## config.mk

```make
export PLATFORM = asap7
export DESIGN_NAME = cic_integrator_decim
export DESIGN_NICKNAME = d
export VERILOG_FILES = /design/src/rtl/cic_pkg.sv /design/src/rtl/cic_integrator_stage.sv /design/src/rtl/cic_integrator_decim.sv
export SDC_FILE = /design/constraint.sdc
export NUM_CORES = 1
export LEC_CHECK = 0
export BUFFER_PORTS_ARGS = -buffer_cell BUFx3_ASAP7_75t_R
export CELL_PAD_IN_SITES_DETAIL_PLACEMENT = 0
export CELL_PAD_IN_SITES_GLOBAL_PLACEMENT = 1
export CORE_MARGIN = 1
export CORE_UTILIZATION = 52
export CORNER = BC
export CTS_BUF_LIST = BUFx2_ASAP7_75t_R
export CTS_CLUSTER_DIAMETER = 5
export CTS_CLUSTER_SIZE = 20
export DETAILED_ROUTE_END_ITERATION = 8
export PLACE_DENSITY = 0.85
export SYNTH_ARGS = -nofsm -noshare
export SYNTH_HDL_FRONTEND = slang
export SYNTH_HIERARCHICAL = 1
export SYNTH_MINIMUM_KEEP_SIZE = 0
export SYNTH_SLANG_ARGS = --single-unit
```

## constraint.sdc

```tcl
# times in ps, capacitances in fF
create_clock -name clk -period 450 [get_ports clk]
set_input_delay 45 -clock clk [delete_from_list [all_inputs] [get_ports clk]]
set_output_delay 45 -clock clk [all_outputs]
set_load 5 [all_outputs]
```

## src/rtl/cic_pkg.sv

```systemverilog
// Shared definitions for the CIC integrator/decimator.
// Holds accumulator width derivation, ratio clamp helper and the default
// accumulator type for the standard configuration.
package cic_pkg;

  localparam int CIC_DATA_WIDTH     = 16;
  localparam int CIC_NUM_STAGES     = 3;
  localparam int CIC_MAX_RATIO_LOG2 = 4;

  // Bit growth of an N-stage CIC is N*log2(R); this is the worst case.
  function automatic int cic_acc_width(input int data_width,
                                       input int num_stages,
                                       input int max_ratio_log2);
    return data_width + num_stages * max_ratio_log2;
  endfunction

  // Requests above the supported ratio saturate to the largest ratio.
  function automatic int cic_clamp_ratio(input int ratio_log2,
                                         input int max_ratio_log2);
    return (ratio_log2 > max_ratio_log2) ? max_ratio_log2 : ratio_log2;
  endfunction

  typedef logic [cic_acc_width(CIC_DATA_WIDTH, CIC_NUM_STAGES,
                               CIC_MAX_RATIO_LOG2)-1:0] acc_t;

endpackage

```

## src/rtl/cic_integrator_stage.sv

```systemverilog
// One wrap-around integrator register of the CIC cascade.
// Ports: clk/rst_n, step (accumulate enable), clr (synchronous clear),
//        din (addend), acc (registered running sum).
module cic_integrator_stage #(
  parameter int ACC_WIDTH = 28
) (
  input  logic                 clk,
  input  logic                 rst_n,
  input  logic                 step,
  input  logic                 clr,
  input  logic [ACC_WIDTH-1:0] din,
  output logic [ACC_WIDTH-1:0] acc
);

  // Modular add: overflow wraps on purpose, the comb section cancels it.
  always_ff @(posedge clk or negedge rst_n) begin
    if (!rst_n) begin
      acc <= '0;
    end else if (clr) begin
      acc <= '0;
    end else if (step) begin
      acc <= acc + din;
    end
  end

endmodule

```

## src/rtl/cic_integrator_decim.sv

```systemverilog
// CIC integrator cascade plus downsampler; keeps one result per 2^ratio samples.
// Ports: clk, rst_n, en, sync_clr, in_valid, in, ratio_log2 -> out, out_valid.
// Optional macro CIC_DECIM_ROUND_EN selects round-half-up instead of floor scaling.
module cic_integrator_decim
  import cic_pkg::*;
#(
  parameter int DATA_WIDTH     = 16,
  parameter int NUM_STAGES     = 3,
  parameter int MAX_RATIO_LOG2 = 4
) (
  input  logic                                  clk,
  input  logic                                  rst_n,
  input  logic                                  en,
  input  logic                                  sync_clr,
  input  logic                                  in_valid,
  input  logic [DATA_WIDTH-1:0]                 in,
  input  logic [$clog2(MAX_RATIO_LOG2+1)-1:0]   ratio_log2,
  output logic [DATA_WIDTH-1:0]                 out,
  output logic                                  out_valid
);

  localparam int ACC_WIDTH = cic_acc_width(DATA_WIDTH, NUM_STAGES, MAX_RATIO_LOG2);
  localparam int RW        = $clog2(MAX_RATIO_LOG2 + 1);
  localparam int SW        = $clog2(NUM_STAGES * MAX_RATIO_LOG2 + 1);
  localparam logic [MAX_RATIO_LOG2-1:0] CNT_ONE = 1;

  logic                      accept;
  logic                      clr;
  logic [ACC_WIDTH-1:0]      in_ext;
  logic [ACC_WIDTH-1:0]      acc      [NUM_STAGES];
  logic [ACC_WIDTH-1:0]      stage_din[NUM_STAGES];
  logic [MAX_RATIO_LOG2-1:0] cnt;
  logic [MAX_RATIO_LOG2-1:0] frame_mask;
  logic [RW-1:0]             ratio_q;
  logic [RW-1:0]             ratio_clamped;
  logic [RW-1:0]             ratio_eff;
  logic                      last;
  logic [SW-1:0]             shamt;
  logic [ACC_WIDTH-1:0]      acc_last_next;
  logic [ACC_WIDTH-1:0]      bias;
  logic signed [ACC_WIDTH-1:0] rounded;
  logic [DATA_WIDTH-1:0]     out_next;

  assign accept = en & ~sync_clr & in_valid;
  assign clr    = en & sync_clr;
  assign in_ext = {{(ACC_WIDTH-DATA_WIDTH){in[DATA_WIDTH-1]}}, in};

  // Each stage adds the pre-update value of its predecessor, so an input
  // needs NUM_STAGES accepted samples to reach the last stage.
  for (genvar g = 0; g < NUM_STAGES; g++) begin : g_stage
    if (g == 0) begin : g_first
      assign stage_din[g] = in_ext;
    end else begin : g_rest
      assign stage_din[g] = acc[g-1];
    end

    cic_integrator_stage #(.ACC_WIDTH(ACC_WIDTH)) u_stage (
      .clk  (clk),
      .rst_n(rst_n),
      .step (accept),
      .clr  (clr),
      .din  (stage_din[g]),
      .acc  (acc[g])
    );
  end

  // Value the last integrator will hold after this edge.
  assign acc_last_next = acc[NUM_STAGES-1] + stage_din[NUM_STAGES-1];

  // The ratio is sampled only on the first sample of a frame and applies
  // to that very sample, so R=1 emits on the sample that loads it.
  assign ratio_clamped = RW'(cic_clamp_ratio(int'(ratio_log2), MAX_RATIO_LOG2));
  assign ratio_eff     = (cnt == '0) ? ratio_clamped : ratio_q;

  always_comb begin
    frame_mask = '0;
    for (int i = 0; i < MAX_RATIO_LOG2; i++) begin
      frame_mask[i] = (i < int'(ratio_eff));
    end
  end

  assign last  = (cnt == frame_mask);
  assign shamt = SW'(NUM_STAGES * int'(ratio_eff));

`ifdef CIC_DECIM_ROUND_EN
  assign bias = (shamt == '0) ? '0 : (ACC_WIDTH'(1) << (shamt - SW'(1)));
`else
  assign bias = '0;
`endif

  assign rounded  = acc_last_next + bias;
  assign out_next = DATA_WIDTH'(rounded >>> shamt);

  always_ff @(posedge clk or negedge rst_n) begin
    if (!rst_n) begin
      cnt       <= '0;
      ratio_q   <= '0;
      out       <= '0;
      out_valid <= 1'b0;
    end else if (!en) begin
      out_valid <= 1'b0;
    end else if (sync_clr) begin
      cnt       <= '0;
      ratio_q   <= '0;
      out_valid <= 1'b0;
    end else begin
      out_valid <= in_valid & last;
      if (in_valid) begin
        if (cnt == '0) begin
          ratio_q <= ratio_eff;
        end
        cnt <= last ? '0 : cnt + CNT_ONE;
        if (last) begin
          out <= out_next;
        end
      end
    end
  end

endmodule
```

## asap7_excerpts/config.mk

```make
# From asap7/config.mk (excerpt)
# The design's config.mk overrides what is set with ?=.
export DONT_USE_CELLS          = *x1p*_ASAP7* *xp*_ASAP7*
export DONT_USE_CELLS          += SDF* ICG*
export IO_PLACER_H             ?= M4
export IO_PLACER_V             ?= M5
export MIN_ROUTING_LAYER       ?= M2
export MIN_CLK_ROUTING_LAYER   ?= M4
export MAX_ROUTING_LAYER       ?= M7
```

## asap7_excerpts/tech.lef

```lef
# From asap7/lef/asap7_tech_1x_201209.lef (excerpt)
LAYER M1
  TYPE ROUTING ;
  DIRECTION VERTICAL ;
  PITCH 0.036 ;
  WIDTH 0.018 ;
END M1
LAYER M2
  TYPE ROUTING ;
  DIRECTION HORIZONTAL ;
  WIDTH 0.018 ;
  PITCH 0.045 0.036 ;
END M2
LAYER M3
  TYPE ROUTING ;
  DIRECTION VERTICAL ;
  PITCH 0.036 ;
  WIDTH 0.018 ;
END M3
LAYER M4
  TYPE ROUTING ;
  DIRECTION HORIZONTAL ;
  PITCH 0.048 ;
  WIDTH 0.024 ;
END M4
LAYER M5
  TYPE ROUTING ;
  DIRECTION VERTICAL ;
  PITCH 0.048 ;
  WIDTH 0.024 ;
END M5
LAYER M6
  TYPE ROUTING ;
  DIRECTION HORIZONTAL ;
  PITCH 0.064 ;
  WIDTH 0.032 ;
END M6
LAYER M7
  TYPE ROUTING ;
  DIRECTION VERTICAL ;
  PITCH 0.064 ;
  WIDTH 0.032 ;
  TYPE ROUTING ;
  DIRECTION VERTICAL ;
END M7
# From asap7/lef/asap7sc7p5t_28_R_1x_220121a.lef (excerpt)
SITE asap7sc7p5t
  CLASS CORE ;
  SIZE 0.054 BY 0.270 ;
END asap7sc7p5t
```

## asap7_excerpts/setRC.tcl

```tcl
# From asap7/setRC.tcl (excerpt)
# kohm/um and fF/um, for estimates until the routed wires are extracted.
set_layer_rc -layer M2 -resistance 4.62311E-02 -capacitance 1.84542E-01
set_layer_rc -layer M3 -resistance 3.63251E-02 -capacitance 1.53955E-01
set_layer_rc -layer M4 -resistance 2.03083E-02 -capacitance 1.89434E-01
set_layer_rc -layer M5 -resistance 1.93005E-02 -capacitance 1.71593E-01
set_layer_rc -layer M6 -resistance 1.18619E-02 -capacitance 1.76146E-01
set_layer_rc -layer M7 -resistance 1.25311E-02 -capacitance 1.47030E-01
set_wire_rc -signal -resistance 3.23151E-02 -capacitance 1.73323E-01
set_wire_rc -clock -resistance 5.13971E-02 -capacitance 1.44549E-01
```

## asap7_excerpts/cells.lib

```liberty
/* Parts of the Liberty data used for synthesis and timing (excerpt, values as in the source).
   Cells: for some kinds of gate, the type with the most total area after synthesis (run 1). It also
   covers part of the worst setup path after layout (run 1). Some of that path's arcs have their
   delay table, with only the index points near the path's slews and loads. Where several tables fit
   an arc's edges, the slowest sets its delay; tables that set no delay on this path are left out.
   Further tables are examples, with their first few index points only. Units and nominal
   conditions, the same in each file, are given once. Everything else is left out. */
/* asap7/lib/NLDM/asap7sc7p5t_AO_RVT_FF_nldm_211120.lib.gz */
library (asap7sc7p5t_AO_RVT_FF_nldm_211120) {
  delay_model : table_lookup;
  capacitive_load_unit (1,ff);
  leakage_power_unit : "1pW";
  time_unit : "1ps";
  voltage_unit : "1V";
  input_threshold_pct_fall : 50;
  input_threshold_pct_rise : 50;
  nom_temperature : 0;
  nom_voltage : 0.77;
  output_threshold_pct_fall : 50;
  output_threshold_pct_rise : 50;
  slew_lower_threshold_pct_fall : 10;
  slew_lower_threshold_pct_rise : 10;
  slew_upper_threshold_pct_fall : 90;
  slew_upper_threshold_pct_rise : 90;
  operating_conditions (PVT_0P77V_0C) {
    process : 1;
    temperature : 0;
    voltage : 0.77;
  }
  lu_table_template (delay_template_7x7_x1) {
    variable_1 : input_net_transition;
    variable_2 : total_output_net_capacitance;
  }
  cell (AO32x1_ASAP7_75t_R) {
    area : 0.11664;
    pin (Y) {
      direction : output;
      function : "(A1 * A2 * A3) + (B1 * B2)";
      timing () {
        related_pin : "B2";
        timing_sense : positive_unate;
        timing_type : combinational;
        when : "(A1 * A2 * !A3 * B1)";
        cell_fall (delay_template_7x7_x1) {
          index_1 ("5, 10, 20");
          index_2 ("0.72, 1.44");
          values ( \
            "20.9491, 23.4262", \
            "22.3644, 24.8512", \
            "25.5046, 27.9711" \
          );
        }
      }
    }
    pin (A1) {
      direction : input;
      capacitance : 0.555933;
      rise_capacitance : 0.551033;
      fall_capacitance : 0.555933;
    }
    pin (A2) {
      direction : input;
      capacitance : 0.469737;
      rise_capacitance : 0.469737;
      fall_capacitance : 0.466388;
    }
    pin (A3) {
      direction : input;
      capacitance : 0.517448;
      rise_capacitance : 0.517448;
      fall_capacitance : 0.513832;
    }
    pin (B1) {
      direction : input;
      capacitance : 0.485909;
      rise_capacitance : 0.485159;
      fall_capacitance : 0.485909;
    }
    pin (B2) {
      direction : input;
      capacitance : 0.443089;
      rise_capacitance : 0.443089;
      fall_capacitance : 0.437955;
    }
  }
}
/* asap7/lib/NLDM/asap7sc7p5t_INVBUF_RVT_FF_nldm_220122.lib.gz */
library (asap7sc7p5t_INVBUF_RVT_FF_nldm_211120) {
  lu_table_template (delay_template_7x7_x1) {
    variable_1 : input_net_transition;
    variable_2 : total_output_net_capacitance;
  }
  cell (INVx1_ASAP7_75t_R) {
    area : 0.04374;
    pin (Y) {
      direction : output;
      function : "!A";
      timing () {
        related_pin : "A";
        timing_sense : negative_unate;
        timing_type : combinational;
        cell_fall (delay_template_7x7_x1) {
          index_1 ("20, 40, 80");
          index_2 ("0.72, 1.44, 2.88, 5.76, 11.52");
          values ( \
            "7.4414, 10.1602, 14.3589, 21.2492, 34.4354", \
            "9.35102, 13.0167, 18.6943, 27.2499, 40.9069", \
            "11.6061, 16.525, 24.021, 35.6269, 53.035" \
          );
        }
      }
    }
    pin (A) {
      direction : input;
      capacitance : 0.683716;
      rise_capacitance : 0.683678;
      fall_capacitance : 0.683716;
    }
  }
}
/* asap7/lib/NLDM/asap7sc7p5t_OA_RVT_FF_nldm_211120.lib.gz */
library (asap7sc7p5t_OA_RVT_FF_nldm_211120) {
  lu_table_template (delay_template_7x7_x1) {
    variable_1 : input_net_transition;
    variable_2 : total_output_net_capacitance;
  }
  cell (OA211x2_ASAP7_75t_R) {
    area : 0.11664;
    pin (Y) {
      direction : output;
      function : "(A1 * B * C) + (A2 * B * C)";
      timing () {
        related_pin : "A2";
        timing_sense : positive_unate;
        timing_type : combinational;
        cell_fall (delay_template_7x7_x1) {
          index_1 ("10, 20, 40");
          index_2 ("5.76, 11.52");
          values ( \
            "30.8953, 38.6125", \
            "33.9049, 41.622", \
            "39.5436, 47.3294" \
          );
        }
      }
    }
    pin (A1) {
      direction : input;
      capacitance : 0.541166;
      rise_capacitance : 0.536639;
      fall_capacitance : 0.541166;
    }
    pin (A2) {
      direction : input;
      capacitance : 0.570419;
      rise_capacitance : 0.570067;
      fall_capacitance : 0.570419;
    }
    pin (B) {
      direction : input;
      capacitance : 0.437017;
      rise_capacitance : 0.437017;
      fall_capacitance : 0.430291;
    }
    pin (C) {
      direction : input;
      capacitance : 0.447261;
      rise_capacitance : 0.447261;
      fall_capacitance : 0.439142;
    }
  }
}
/* asap7/lib/NLDM/asap7sc7p5t_SIMPLE_RVT_FF_nldm_211120.lib.gz */
library (asap7sc7p5t_SIMPLE_RVT_FF_nldm_250407) {
  lu_table_template (delay_template_7x7) {
    variable_1 : input_net_transition;
    variable_2 : total_output_net_capacitance;
  }
  cell (AND2x2_ASAP7_75t_R) {
    area : 0.08748;
    cell_leakage_power : 91.3895;
    leakage_power () {
      value : 91.3895;
    }
    pin (Y) {
      direction : output;
      function : "(A * B)";
      timing () {
        related_pin : "B";
        timing_sense : positive_unate;
        timing_type : combinational;
        cell_fall (delay_template_7x7) {
          index_1 ("40, 80, 160");
          index_2 ("1.44, 2.88");
          values ( \
            "23.5796, 25.9486", \
            "30.38, 32.9329", \
            "40.1348, 43.0062" \
          );
        }
      }
    }
    pin (A) {
      direction : input;
      capacitance : 0.565527;
      rise_capacitance : 0.565527;
      fall_capacitance : 0.554236;
    }
    pin (B) {
      direction : input;
      capacitance : 0.577011;
      rise_capacitance : 0.576139;
      fall_capacitance : 0.577011;
    }
  }
  cell (MAJx2_ASAP7_75t_R) {
    area : 0.13122;
    pin (Y) {
      direction : output;
      function : "(A * B) + (A * C) + (B * C)";
      timing () {
        related_pin : "C";
        timing_sense : positive_unate;
        timing_type : combinational;
        when : "(!A * B)";
        cell_fall (delay_template_7x7) {
          index_1 ("10, 20, 40");
          index_2 ("1.44, 2.88");
          values ( \
            "20.8327, 23.3755", \
            "23.2751, 25.8125", \
            "27.2151, 29.8201" \
          );
        }
      }
    }
    pin (A) {
      direction : input;
      capacitance : 0.660089;
      rise_capacitance : 0.660089;
      fall_capacitance : 0.659783;
    }
    pin (B) {
      direction : input;
      capacitance : 1.2507;
      rise_capacitance : 1.23965;
      fall_capacitance : 1.2507;
    }
    pin (C) {
      direction : input;
      capacitance : 1.07706;
      rise_capacitance : 1.07451;
      fall_capacitance : 1.07706;
    }
  }
  cell (XNOR2x2_ASAP7_75t_R) {
    area : 0.16038;
    cell_leakage_power : 154.365;
    leakage_power () {
      value : 154.365;
    }
    pin (Y) {
      direction : output;
      function : "(A * B) + (!A * !B)";
    }
    pin (A) {
      direction : input;
      capacitance : 1.08224;
      rise_capacitance : 1.07583;
      fall_capacitance : 1.08224;
    }
    pin (B) {
      direction : input;
      capacitance : 1.01434;
      rise_capacitance : 1.01434;
      fall_capacitance : 0.918217;
    }
  }
}
/* asap7/lib/NLDM/asap7sc7p5t_SEQ_RVT_FF_nldm_220123.lib */
library (asap7sc7p5t_SEQ_RVT_FF_nldm_220123) {
  power_lut_template (passive_power_template_7x1) {
    variable_1 : input_transition_time;
  }
  cell (DFFASRHQNx1_ASAP7_75t_R) {
    area : 0.37908;
    leakage_power () {
      value : 190.671;
    }
    pin (QN) {
      direction : output;
      function : "IQN";
    }
    pin (CLK) {
      direction : input;
      capacitance : 0.503152;
      rise_capacitance : 0.503152;
      fall_capacitance : 0.502958;
      internal_power () {
        when : "(!D * !RESETN * !SETN * !QN)";
        rise_power (passive_power_template_7x1) {
          index_1 ("5, 10, 20");
          values ( \
            "0.3345, 0.32966, 0.324972" \
          );
        }
      }
    }
    pin (D) {
      direction : input;
      capacitance : 0.623429;
      rise_capacitance : 0.623429;
      fall_capacitance : 0.620511;
    }
    pin (RESETN) {
      direction : input;
      capacitance : 0.802909;
      rise_capacitance : 0.802909;
      fall_capacitance : 0.800303;
    }
    pin (SETN) {
      direction : input;
      capacitance : 1.16446;
      rise_capacitance : 1.16211;
      fall_capacitance : 1.16446;
    }
    ff (IQN,IQNN) {
      clear : "!SETN";
      clocked_on : "CLK";
      next_state : "!D";
      preset : "!RESETN";
    }
  }
}
```

# Yosys cells after proc, flatten, opt, wreduce, memory -nomap -nowiden
# Cells that the tools add are included.
# op_classes
mux	16
eq_ne	1
reduce_logical	7
order_cmp	5
shift	1
n_mul	1
add_sub_neg	4
bitwise	5
# op_table
operator	n
$mux 28	6
$add 28x28->28	3
$sshr 28x4->16	1
$mux 3	5
$mux 4	3
$lt 1x3->1 const A	2
$lt 2x3->1 const A	2
$reduce_bool 2->1	3
$add 4x1->4 const B	1
$and 1x1->1	4
$eq 4x4->1	1
$logic_not 4->1	1
$mul 2x3->4 const A	1
$reduce_and 4->1	1
$gt 3x3->1 const B	1
$reduce_and 3->1	1
$mux 1	2
$reduce_and 2->1	1
$not 1->1	1
# totals
inputBits	24
elab_cells	47
ff_bits	108
output_inout_bits	17

# Logic depth before layout (Yosys ltp)
# Gate-level depths: netlist (run 1).
# logic_depth
word_depth	8
depth_mapped	14
depth_no_buf	13

# By module
# The synthesis (run 1) kept the hierarchy.
# modules_own_cells
module	cells_per_inst	n_inst	seq_area_each_um2	area_each_um2
cic_integrator_stage	463	3	10.614	54.544
cic_integrator_decim	639	1	9.098	75.335

# Least setup slack after synthesis (run 1)
# OpenSTA, ideal clock, no wires.
# synth_path
path_type	register to register
startpoint	register g_stage[1].u_stage.acc[0]
endpoint	register out[12]
t_required_ps	444.1
synth_period_minus_slack_ps	364.5
setup_slack_ps	85.5
setup_time_ps	5.9
path_buffers	1
arrival_ps	358.6
path_stages_with_launch	15
cell_sequence	DFFASRHQNx1 > INVx1 > AND2x2 > FAx1 > INVx1 > MAJx2 > OA211x2 > BUFx6f > OA21x2 > OR3x1 > OA211x2 > OA211x2 > AO32x1 > OR5x1 > OA211x2
# synth_between
elab_chain_cells	2
# synth_rtl
element	line_no	source
start, declared	cic_integrator_stage.sv:12	output logic [ACC_WIDTH-1:0] acc
start signal, assigned	cic_integrator_stage.sv:22	acc <= acc + din;
$add 28x28->28	cic_integrator_decim.sv:68	assign acc_last_next = acc[NUM_STAGES-1] + stage_din[NUM_STAGES-1];
$sshr 28x4->16	cic_integrator_decim.sv:92	assign out_next = DATA_WIDTH'(rounded >>> shamt);
end signal, assigned	cic_integrator_decim.sv:114	out <= out_next;
end, declared	cic_integrator_decim.sv:18	output logic [DATA_WIDTH-1:0] out,
# No other way between the ends.
# A chain may end at the register's enable or synchronous reset.

# Worst setup path in the final report (run 1)
# Ends and elaborated chain as after synthesis.

# The excerpt's cells in the synthesized netlist (run 1)
# synth_cells_by_type
lib_cell	n	total_area_um2
DFFASRHQNx1	108	40.941
AND2x2	246	21.520
XNOR2x2	125	20.048
OA211x2	74	8.631
INVx1	160	6.998
MAJx2	52	6.823
AO32x1	42	4.899
other types (47)	1221	129.106
all cells	2028	238.966

# Slew, load and delay along the final worst setup path (run 1)
# Extracted parasitics: loads include the wires, and delays are computed at the effective capacitance, not at the whole load.
# layout_launch
path_type	register to register
launch_clock_arrival_ps	62.5
# layout_path_arcs
lib_cell	arc	edges	input_wire_delay_ps	input_transition_ps	load_fF	cell_delay_ps
DFFASRHQNx1	CLK -> QN	rise -> rise	0.0	45.3	2.14	52.1
INVx1	A -> Y	rise -> fall	0.1	23.0	8.59	28.0
AND2x2	B -> Y	fall -> fall	1.4	48.1	1.91	25.7
FAx1	CI -> CON	fall -> rise	0.2	9.8	1.90	21.2
INVx1	A -> Y	rise -> fall	0.2	40.1	1.43	12.9
MAJx2	C -> Y	fall -> fall	0.2	16.2	2.08	23.4
OA211x2	A2 -> Y	fall -> fall	0.2	11.1	10.24	36.1
OA21x2	A1 -> Y	fall -> fall	2.2	36.0	2.03	24.0
OR3x1	C -> Y	fall -> fall	0.2	10.3	2.02	24.8
OA211x2	A1 -> Y	fall -> fall	0.3	15.7	0.60	23.0
OA211x2	B -> Y	fall -> fall	0.1	9.0	3.94	31.0
AO32x1	B2 -> Y	fall -> fall	0.8	18.5	0.72	25.0
OR5x1	E -> Y	fall -> fall	0.1	8.6	0.58	31.5
OA211x2	C -> Y	fall -> fall	0.1	11.0	0.73	27.6
# layout_path_end
arrival_ps	454.6
t_required_ps	506.8
setup_slack_ps	52.2

==> flow_summary.ini, run 1 <==
[drt]
drt-pass1-iter-count = 4
drc_errors = 0
vias_per_cell = 8.464
routedWlPerCell_um = 2.460
first_iter_violations = 462
via_count = 19500
routed_wl_um = 5668
ant_nets = 0

[global_route]
busiest_layer = M2
grt_usage_pct = 12.17
grt_pass1_vias = 17460
grt-ovfl-total = 0
use_m2_pct = 28.01
grt_max_degree = 73
m3_usage_pct = 27.15
grt_pass1_wl_um = 8881
grt_use_m4_pct = 2.097

[floorplanning]
core-area_um2 = 456.1
start_util_pct = 52.39
die-area_um2 = 549.3
fp.dieW_um = 23.44
row_count = 79
num_io_pins = 41
die_y_um = 23.44

[sta]
finalHoldViolations = 0
worst_slew_pin_slew_ps = 239.2
setup_viol = 0
fin_crit_sh_pct = 88.40
slew_viol_final = 0
fin_skew_ps = 11.15
worst_slack_ps = 52.22
grt_setup_unrepaired = false
fin_crit_ps = 397.8
slew_headroom_pct = 25.25
fin_hold_ws_ps = 5.607
tns_ps = 0
fmax_ghz = 2.514

[synth]
synth_common_cells = AND2x2 (246), INVx1 (160), AO21x1 (157)
ys_seq_area_share_pct = 17.13
yosys-top-cells-area = DFFASRHQNx1 (17%), AND2x2 (9.0%), XNOR2x2 (8.4%)
yosysMostFrequentCell = AND2x2
netlist.area_leader.share_pct = 17.13
ys_warn_count = 35
synth_area_um2 = 239.0
syn_avg_cell_area_um2 = 0.1178
syn_inst = 2028
yosysUniqueCellTypes = 54
async_flop_share_pct = 100.0
ys_ff_latch = 108
yosysTopAreaCell = DFFASRHQNx1
synth_ff_type = DFFASRHQNx1

[place]
place_ws_ps = 66.80
place_congestion = 0.6030
detailed_place_hpwl_um = 4425
io_buffers = 40

[layout]
area_growth_pct = 4.460
layout-drive-gt1-share_pct = 40.07
n_fill_cell = 2536
antenna_cells = 0
fin_nets = 2169
fin_util_pct = 54.73

[setup_path]
crit_buf_inv = 2
required_ps = 507
crit_fanout = 10
startpoint = g_stage[1].u_stage/acc[0]
start_kind = flip-flop
crit_slowest_cell = DFFASRHQNx1
path_common_cell = OA211x2
cp_slowest_stage_delay_ps = 52
crit_family = compound AO/OA/AOI/OAI gates
cp.arrival_ps = 455
reg2reg_from = g_stage[1].u_stage/acc[0]
end_kind = flip-flop
crit_type = reg2reg
crit_chain = INVx1, AND2x2, FAx1, INVx1, MAJx2, OA211x2, OA21x2, OR3x1, OA211x2, OA211x2, AO32x1, OR5x1, OA211x2

[clocking]
insertion_delay_ps = 66
root_buffer = BUFx2
htree_levels = 3
clock_path_buffers = 2
cts_resized = 0
cts_tree = done
cts_made_buffers = 9
clk_pin_slew_ps = 45
clock_sinks = 108

[hold_path]
hold_path.class = in2async

[status]
outcome = completed

[power_and_ir_drop]
power.density_nw_per_um2 = 15390
p_leak_uw = 0.1654
ir_drop_uv = 6788

[flow_run]
max_cap_viol_count = 0
[what timing repair did]
| action | 4_1_cts | 5_1_grt |
|---|---|---|
| setup buffers | 0 | 0 |
| hold buffers | 10 | 1 |
| hold endpoints to repair | 11 | 5 |
[worst min-delay path: cells and delay by family]
family	cells	cell delay, ps
buffers and inverters	3	57
[layer usage]
layer,vias to the layer above,wire length [um]
M1,7433,-
M2,10951,2152
M3,1061,3026
M4,55,436
M5,0,52
M6,0,0
M7,-,0
[placed cells by master (no fill, tap or decap), drive strengths merged, types with 47 or more instances in the layout]
cell | synthesis | routed
NAND2 | 94 | 94
OA21 | 65 | 65
INV | 203 | 208
AO21 | 160 | 160
XNOR2 | 128 | 128
AND3 | 153 | 153
DFFASRHQN | 108 | 108
OR2 | 63 | 63
AOI21 | 71 | 71
MAJ | 52 | 52
TIEHI | 4 | 108
XOR2 | 47 | 47
OR3 | 113 | 113
AND2 | 248 | 248
OA211 | 74 | 74
BUF | 69 | 76
[final cells by class]
type	instances	area [um2]	area share [%]
multi-input combinational	1644	182.2	73.00
sequential	108	40.94	16.40
inverter	203	9.579	3.837
timing repair buffer	67	5.817	2.330
tie	108	4.724	1.892
tap	158	4.607	1.846
clock inverter	7	1.064	0.4264
clock buffer	9	0.6561	0.2628
[worst paths after layout]
path | to | cells after the start | slack, ps
worst max-delay path | out[12] | 13 | 52
worst min-delay path | out_valid | 3 | 6
worst max register to register | out[12] | 13 | 52
worst min register to register | out[13] | 1 | 38
max in group asynchronous | g_stage[0].u_stage/acc[21] | 4 | 358
min in group clk | g_stage[0].u_stage/acc[1] | 4 | 14
[flip-flops by register name, indices dropped and copies added, names as in the netlist]
name / count
cnt: 4
g_stage.u_stage/acc: 84
out: 16
out_valid: 1
ratio_q: 3
[logic make-up (layout without fill, tap and decap cells)]
| family | count (synthesis) | count (layout) | share of synthesized area, % |
|---|---|---|---|
| XOR/XNOR | 175 | 175 | 11.76 |
| buffers and inverters | 272 | 286 | 6.541 |
| AND/OR/NAND/NOR | 808 | 808 | 30.81 |
| adder cells (fa/ha/maj) | 56 | 56 | 3.197 |
| AO/OA/AOI/OAI | 605 | 605 | 30.48 |
| other | 4 | 108 | 0.07322 |
| flip-flops | 108 | 108 | 17.13 |
[per-stage QoR]
stage | instances | power (uW) | cell area, um2
2_1_floorplan | 2132 | 3297 | 243.5
3_3_place_gp | 2277 | 3605 | 247.1
3_5_place_dp | 2277 | 3625 | 247.1
4_1_cts | 2303 | 3820 | 249.6
5_1_grt | 2304 | 3978 | 249.6
6_report | 2304 | 3841 | 249.6
[power breakdown]
part	switching [uW]	internal [uW]	total, uW
clock	148	41.7	190
sequential	138	449	586
combinational	1600	1460	3070
Note: power is estimated with default switching activity, not from simulation.
==> run 2: changes to the inputs <==
Settings changed: CAP_MARGIN set to 5, MAX_ROUTING_LAYER set to M5, SLEW_MARGIN set to 15.
==> run 2 against run 1 <==
Combinational power is essentially flat. Critical path type unchanged. Critical path depth is the same. Cell area is essentially flat. Utilization is essentially flat. Largest cell class unchanged. Non-clock buffer count grew 2. Register-to-register slack gained 2 ps. First-iteration DRC count grew 7.4%. Clock-buffer cell count grew 2. Wire length is the same. Die area is the same. Sequential power is essentially flat.
==> flow_summary.ini, run 2 (synthesized netlist as in run 1, its figures left out) <==
[layout]
largest_reg_flops = 84
regMostFlops = g_stage.u_stage/acc
layout-drive-gt1-share_pct = 40.13
layout_commonest_cell = AND2x2
area_growth_pct = 4.417
final_cells = 2306
largestRegisters = g_stage.u_stage/acc x84, out x16, cnt x4
fin_nets = 2171
antenna_cells = 0
mostFrequentLayoutCells = AND2x2 (246), INVx1 (160), AO21x1 (157), AND3x1 (152), XNOR2x2 (125)
n_fill_cell = 2534

[clocking]
cts_resized = 0
clk_pin_slew_ps = 42
cts_made_buffers = 9
insertion_delay_ps = 62
clock_path_buffers = 2
cts.repair_timing.setup_buffer_count = 0
root_buffer = BUFx2
htree_levels = 3
clock_sinks = 108
cts_tree = done
ctsHoldBuffers = 9

[floorplanning]
die-area_um2 = 549.3
row_count = 79
core-area_um2 = 456.1
num_io_pins = 41
fp.dieW_um = 23.44
die_y_um = 23.44
start_util_pct = 52.39

[drt]
drt-pass1-iter-count = 4
routed_wl_um = 5668
drc_errors = 0
ant_nets = 0
via_count = 19355
vias_per_cell = 8.393
first_iter_violations = 496
routedWlPerCell_um = 2.458

[status]
outcome = completed

[global_route]
grt_pass1_vias = 17593
grt_pass1_wl_um = 8848
grt_max_degree = 73
grt-ovfl-total = 0
grt_usage_pct = 15.79

[setup_path]
crit_type = reg2reg
crit_chain = INVx1, AND2x2, FAx1, INVx1, MAJx2, OA211x2, OA21x2, OR3x1, OA211x2, OA211x2, AO32x1, OR5x1, OA211x2
reg2reg_from = g_stage[1].u_stage/acc[0]
start_kind = flip-flop
cp_slowest_stage_delay_ps = 52
r2r-end = out[12]
crit_fanout = 10
crit_slowest_cell = DFFASRHQNx1
reg2reg_slack_ps = 54
path_common_cell = OA211x2
required_ps = 505
cp.arrival_ps = 451
cp-endpoint = out[12]
startpoint = g_stage[1].u_stage/acc[0]
end_kind = flip-flop
rr_worst_depth = 13

[sta]
setup_viol = 0
slew_viol_final = 0
finalHoldViolations = 0
slew_headroom_pct = 43.21
worst_slack_ps = 53.76
worst_slew_pin_slew_ps = 181.7
fin_hold_ws_ps = 10.50
fin_crit_sh_pct = 88.05
grt_setup_unrepaired = false
fin_crit_ps = 396.2
tns_ps = 0
fmax_ghz = 2.524
fin_skew_ps = 8.434

[power_and_ir_drop]
p_comb_share_pct = 80.0
sw_frac_of_total_pct = 49.04
p_leak_uw = 0.1654
clkPwrFrac_pct = 4.7
power.density_nw_per_um2 = 15360
power_frac_seq_pct = 15.3
p_int_uw = 1953
power.total_uw = 3832
p_sw_uw = 1879
ir_drop_uv = 7741

[place]
place_congestion = 0.6657
detailed_place_hpwl_um = 4432
placed_cells = 2278
io_buffers = 40
place_ws_ps = 65.90

[hold_path]
whs_path_depth = 3
hold_path.class = in2reg

[flow_run]
max_cap_viol_count = 0
[run 2: cell types whose count changed in the layout (fill, tap and decap cells not counted), sizes merged]
cell | before | now
CKINVDC | 2 | 1
INV | 208 | 207
BUF | 76 | 80
[run 2: cell type report]
cell class	count	area [um2]	share of cell area [%]
multi-input cells	1644	182.2	73.03
tie cells	108	4.724	1.893
clock inverters	5	0.6561	0.2629
well taps	158	4.607	1.846
clock buffers	11	0.8019	0.3214
inverters	203	9.579	3.839
flip-flops and latches	108	40.94	16.41
repair buffers	69	5.978	2.396
[run 2: through the flow]
step | instance area (um2) | utilization, %
2_1_floorplan | 243.5 | -
3_3_place_gp | 247.2 | 54.19
3_5_place_dp | 247.2 | 54.19
4_1_cts | 249.3 | 54.66
5_1_grt | 249.5 | 54.71
6_report | 249.5 | 54.71
[run 2: critical path: cells and delay by family (launching register included)]
| family | cells | cell delay (ps) |
|---|---|---|
| buf+inv | 2 | 40 |
| simple gates | 3 | 83 |
| fa+ha+maj | 2 | 44 |
| compound gates | 6 | 167 |
| flops | 1 | 52 |
[run 2: worst min-delay path by stage]
stage | start | to | slack [ps]
2_1_floorplan | rst_n | cnt[0] | 28
3_3_place_gp | out[13] | out[13] | 38
3_5_place_dp | out[13] | out[13] | 39
4_1_cts | en | ratio_q[0] | 0.008
5_1_grt | sync_clr | cnt[3] | 2
6_report | sync_clr | cnt[3] | 11
[run 2: per-layer routing]
metal	routed length [um]	share of wire, %	vias up	GRT usage, %
M1	-	-	7439	-
M2	2136	38	10815	27.33
M3	3017	53	1026	27.17
M4	435	7.7	75	2.230
M5	78	1.4	0	1.508
M6	0	0	0	-
M7	0	0	-	-
[run 2: power by group through the flow]
stage / combinational, uW / clock, uW / sequential (uW)
final: 3060 / 180 / 587
after global routing: 3170 / 196 / 597
after CTS: 3040 / 185 / 586
after detailed placement: 3030 / 0 / 595
after global placement: 3010 / 0 / 592
after floorplan: 2730 / 0 / 569
==> run 3: changes to the inputs <==
Settings changed: BUFFER_PORTS_ARGS -buffer_cell BUFx3_ASAP7_75t_R to -buffer_cell BUFx2_ASAP7_75t_R.
==> run 3 against run 2 <==
Die area stayed put. Wire length fell by 0.62%. Clock power rose by 4%. Combinational power hardly changed. Sequential power is essentially flat. Critical path type unchanged. Non-clock buffer count fell by 1.
==> flow_summary.ini, run 3 (synthesized netlist as in run 1, its figures left out) <==
[setup_path]
crit_type = reg2reg
cp.arrival_ps = 449
crit_slowest_cell = DFFASRHQNx1
start_kind = flip-flop
reg2reg_from = g_stage[1].u_stage/acc[0]
cp_slowest_stage_delay_ps = 52
crit_chain = INVx1, AND2x2, FAx1, INVx1, MAJx2, OA211x2, OA21x2, OR3x1, OA211x2, OA211x2, AO32x1, OR5x1, OA211x2
path_common_cell = OA211x2
reg2reg_slack_ps = 58
r2r-end = out[12]
end_kind = flip-flop
rr_worst_depth = 13
crit_fanout = 10
required_ps = 507

[sta]
grt_setup_unrepaired = false
setup_viol = 0
fmax_ghz = 2.552
worst_slew_pin_slew_ps = 200.1
slew_viol_final = 0
worst_slack_ps = 58.11
slew_headroom_pct = 37.45
fin_crit_ps = 391.9
fin_skew_ps = 9.718
fin_crit_sh_pct = 87.09
finalHoldViolations = 0
tns_ps = 0

[layout]
layout-drive-gt1-share_pct = 40.07
regMostFlops = g_stage.u_stage/acc
antenna_cells = 0
fin_nets = 2170
largest_reg_flops = 84
largestRegisters = g_stage.u_stage/acc x84, out x16, cnt x4
area_growth_pct = 4.265
mostFrequentLayoutCells = AND2x2 (246), INVx1 (160), AO21x1 (157), AND3x1 (152), XNOR2x2 (125)
layout_commonest_cell = AND2x2
fin_util_pct = 54.63

[place]
place_congestion = 0.6569
detailed_place_hpwl_um = 4390
place_ws_ps = 68.35
io_buffers = 40

[drt]
ant_nets = 0
routedWlPerCell_um = 2.445
wl_m3_um = 3001
routed_wl_um = 5633
drt-pass1-iter-count = 4
wl_m4_um = 419
vias_per_cell = 8.479
via_count = 19536
first_iter_violations = 544
wl_m2_um = 2127
drc_errors = 0

[power_and_ir_drop]
ir_drop_uv = 7815
p_leak_uw = 0.1646
p_sw_uw = 1885
power_frac_seq_pct = 15.3
power.density_nw_per_um2 = 15360
sw_frac_of_total_pct = 49.25
clkPwrFrac_pct = 4.9
p_int_uw = 1942
p_comb_share_pct = 79.8

[global_route]
grt_usage_pct = 15.66
grt_max_degree = 52
grt_pass1_wl_um = 8784
grt_pass1_vias = 17526
grt-ovfl-total = 0

[clocking]
cts.repair_timing.setup_buffer_count = 0
clock_sinks = 108
htree_levels = 3
ctsHoldBuffers = 5
cts_tree = done
cts_made_buffers = 9
clock_path_buffers = 2
clk_pin_slew_ps = 44
root_buffer = BUFx2
cts_resized = 0
insertion_delay_ps = 65

[floorplanning]
start_util_pct = 52.39
die_y_um = 23.44
num_io_pins = 41
die-area_um2 = 549.3
core-area_um2 = 456.1
fp.dieW_um = 23.44
row_count = 79

[flow_run]
max_cap_viol_count = 0

[status]
outcome = completed

[hold_path]
hold_path.class = in2async
-- run 3: metrics by stage --
step / area (um2) / hold slack (ps) / total power, uW / instances
after floorplan: 243.5 / 28.10 / 3297 / 2132
after global placement: 246.9 / 38.45 / 3594 / 2281
after detailed placement: 246.9 / 39.00 / 3611 / 2281
after CTS: 248.9 / 0.2147 / 3801 / 2301
after global routing: 249.2 / 2.747 / 3954 / 2304
final: 249.2 / 8.576 / 3827 / 2304
-- run 3: power groups by stage --
| stage | Combinational, uW | Clock [uW] | Sequential (uW) |
|---|---|---|---|
| 2_1_floorplan | 2730 | 0 | 569 |
| 3_3_place_gp | 3000 | 0 | 591 |
| 3_5_place_dp | 3020 | 0 | 593 |
| 4_1_cts | 3030 | 191 | 585 |
| 5_1_grt | 3160 | 202 | 595 |
| 6_report | 3050 | 187 | 586 |
-- run 3: final cells by class --
class                   count  area, um2
well taps                 158      4.607
clock buffers               9     0.6561
flip-flops and latches    108      40.94
inverters                 203      9.579
clock inverters             6     0.9914
repair buffers             68      5.424
fillers                  2478      207.0
tie cells                 108      4.724
multi-input cells        1644      182.2
-- run 3: how the worst max path moves through the flow --
stage,from,endpoint,cells after the start
2_1_floorplan,g_stage[1].u_stage/acc[0],out[12],14
3_3_place_gp,g_stage[1].u_stage/acc[0],out[12],13
3_5_place_dp,g_stage[1].u_stage/acc[0],out[12],13
4_1_cts,g_stage[1].u_stage/acc[0],out[12],13
5_1_grt,g_stage[1].u_stage/acc[0],out[12],13
6_report,g_stage[1].u_stage/acc[0],out[12],13
-- run 3: per-layer routing --
layer | vias to the layer above | global-route usage [%] | share of wire (%)
M1 | 7435 | - | -
M2 | 10940 | 27.28 | 38
M3 | 1095 | 26.93 | 53
M4 | 66 | 1.622 | 7.4
M5 | 0 | 1.913 | 1.5
M6 | 0 | - | 0
M7 | - | - | 0
-- run 3: worst max-delay path, delay by kind of cell (launching register included) --
kind                       cells  cell delay (ps)
AOI/OAI and AO/OA              6              166
buffers and inverters          2               39
and+or+nand+nor                3               81
DFF                            1               52
adders and majority gates      2               43
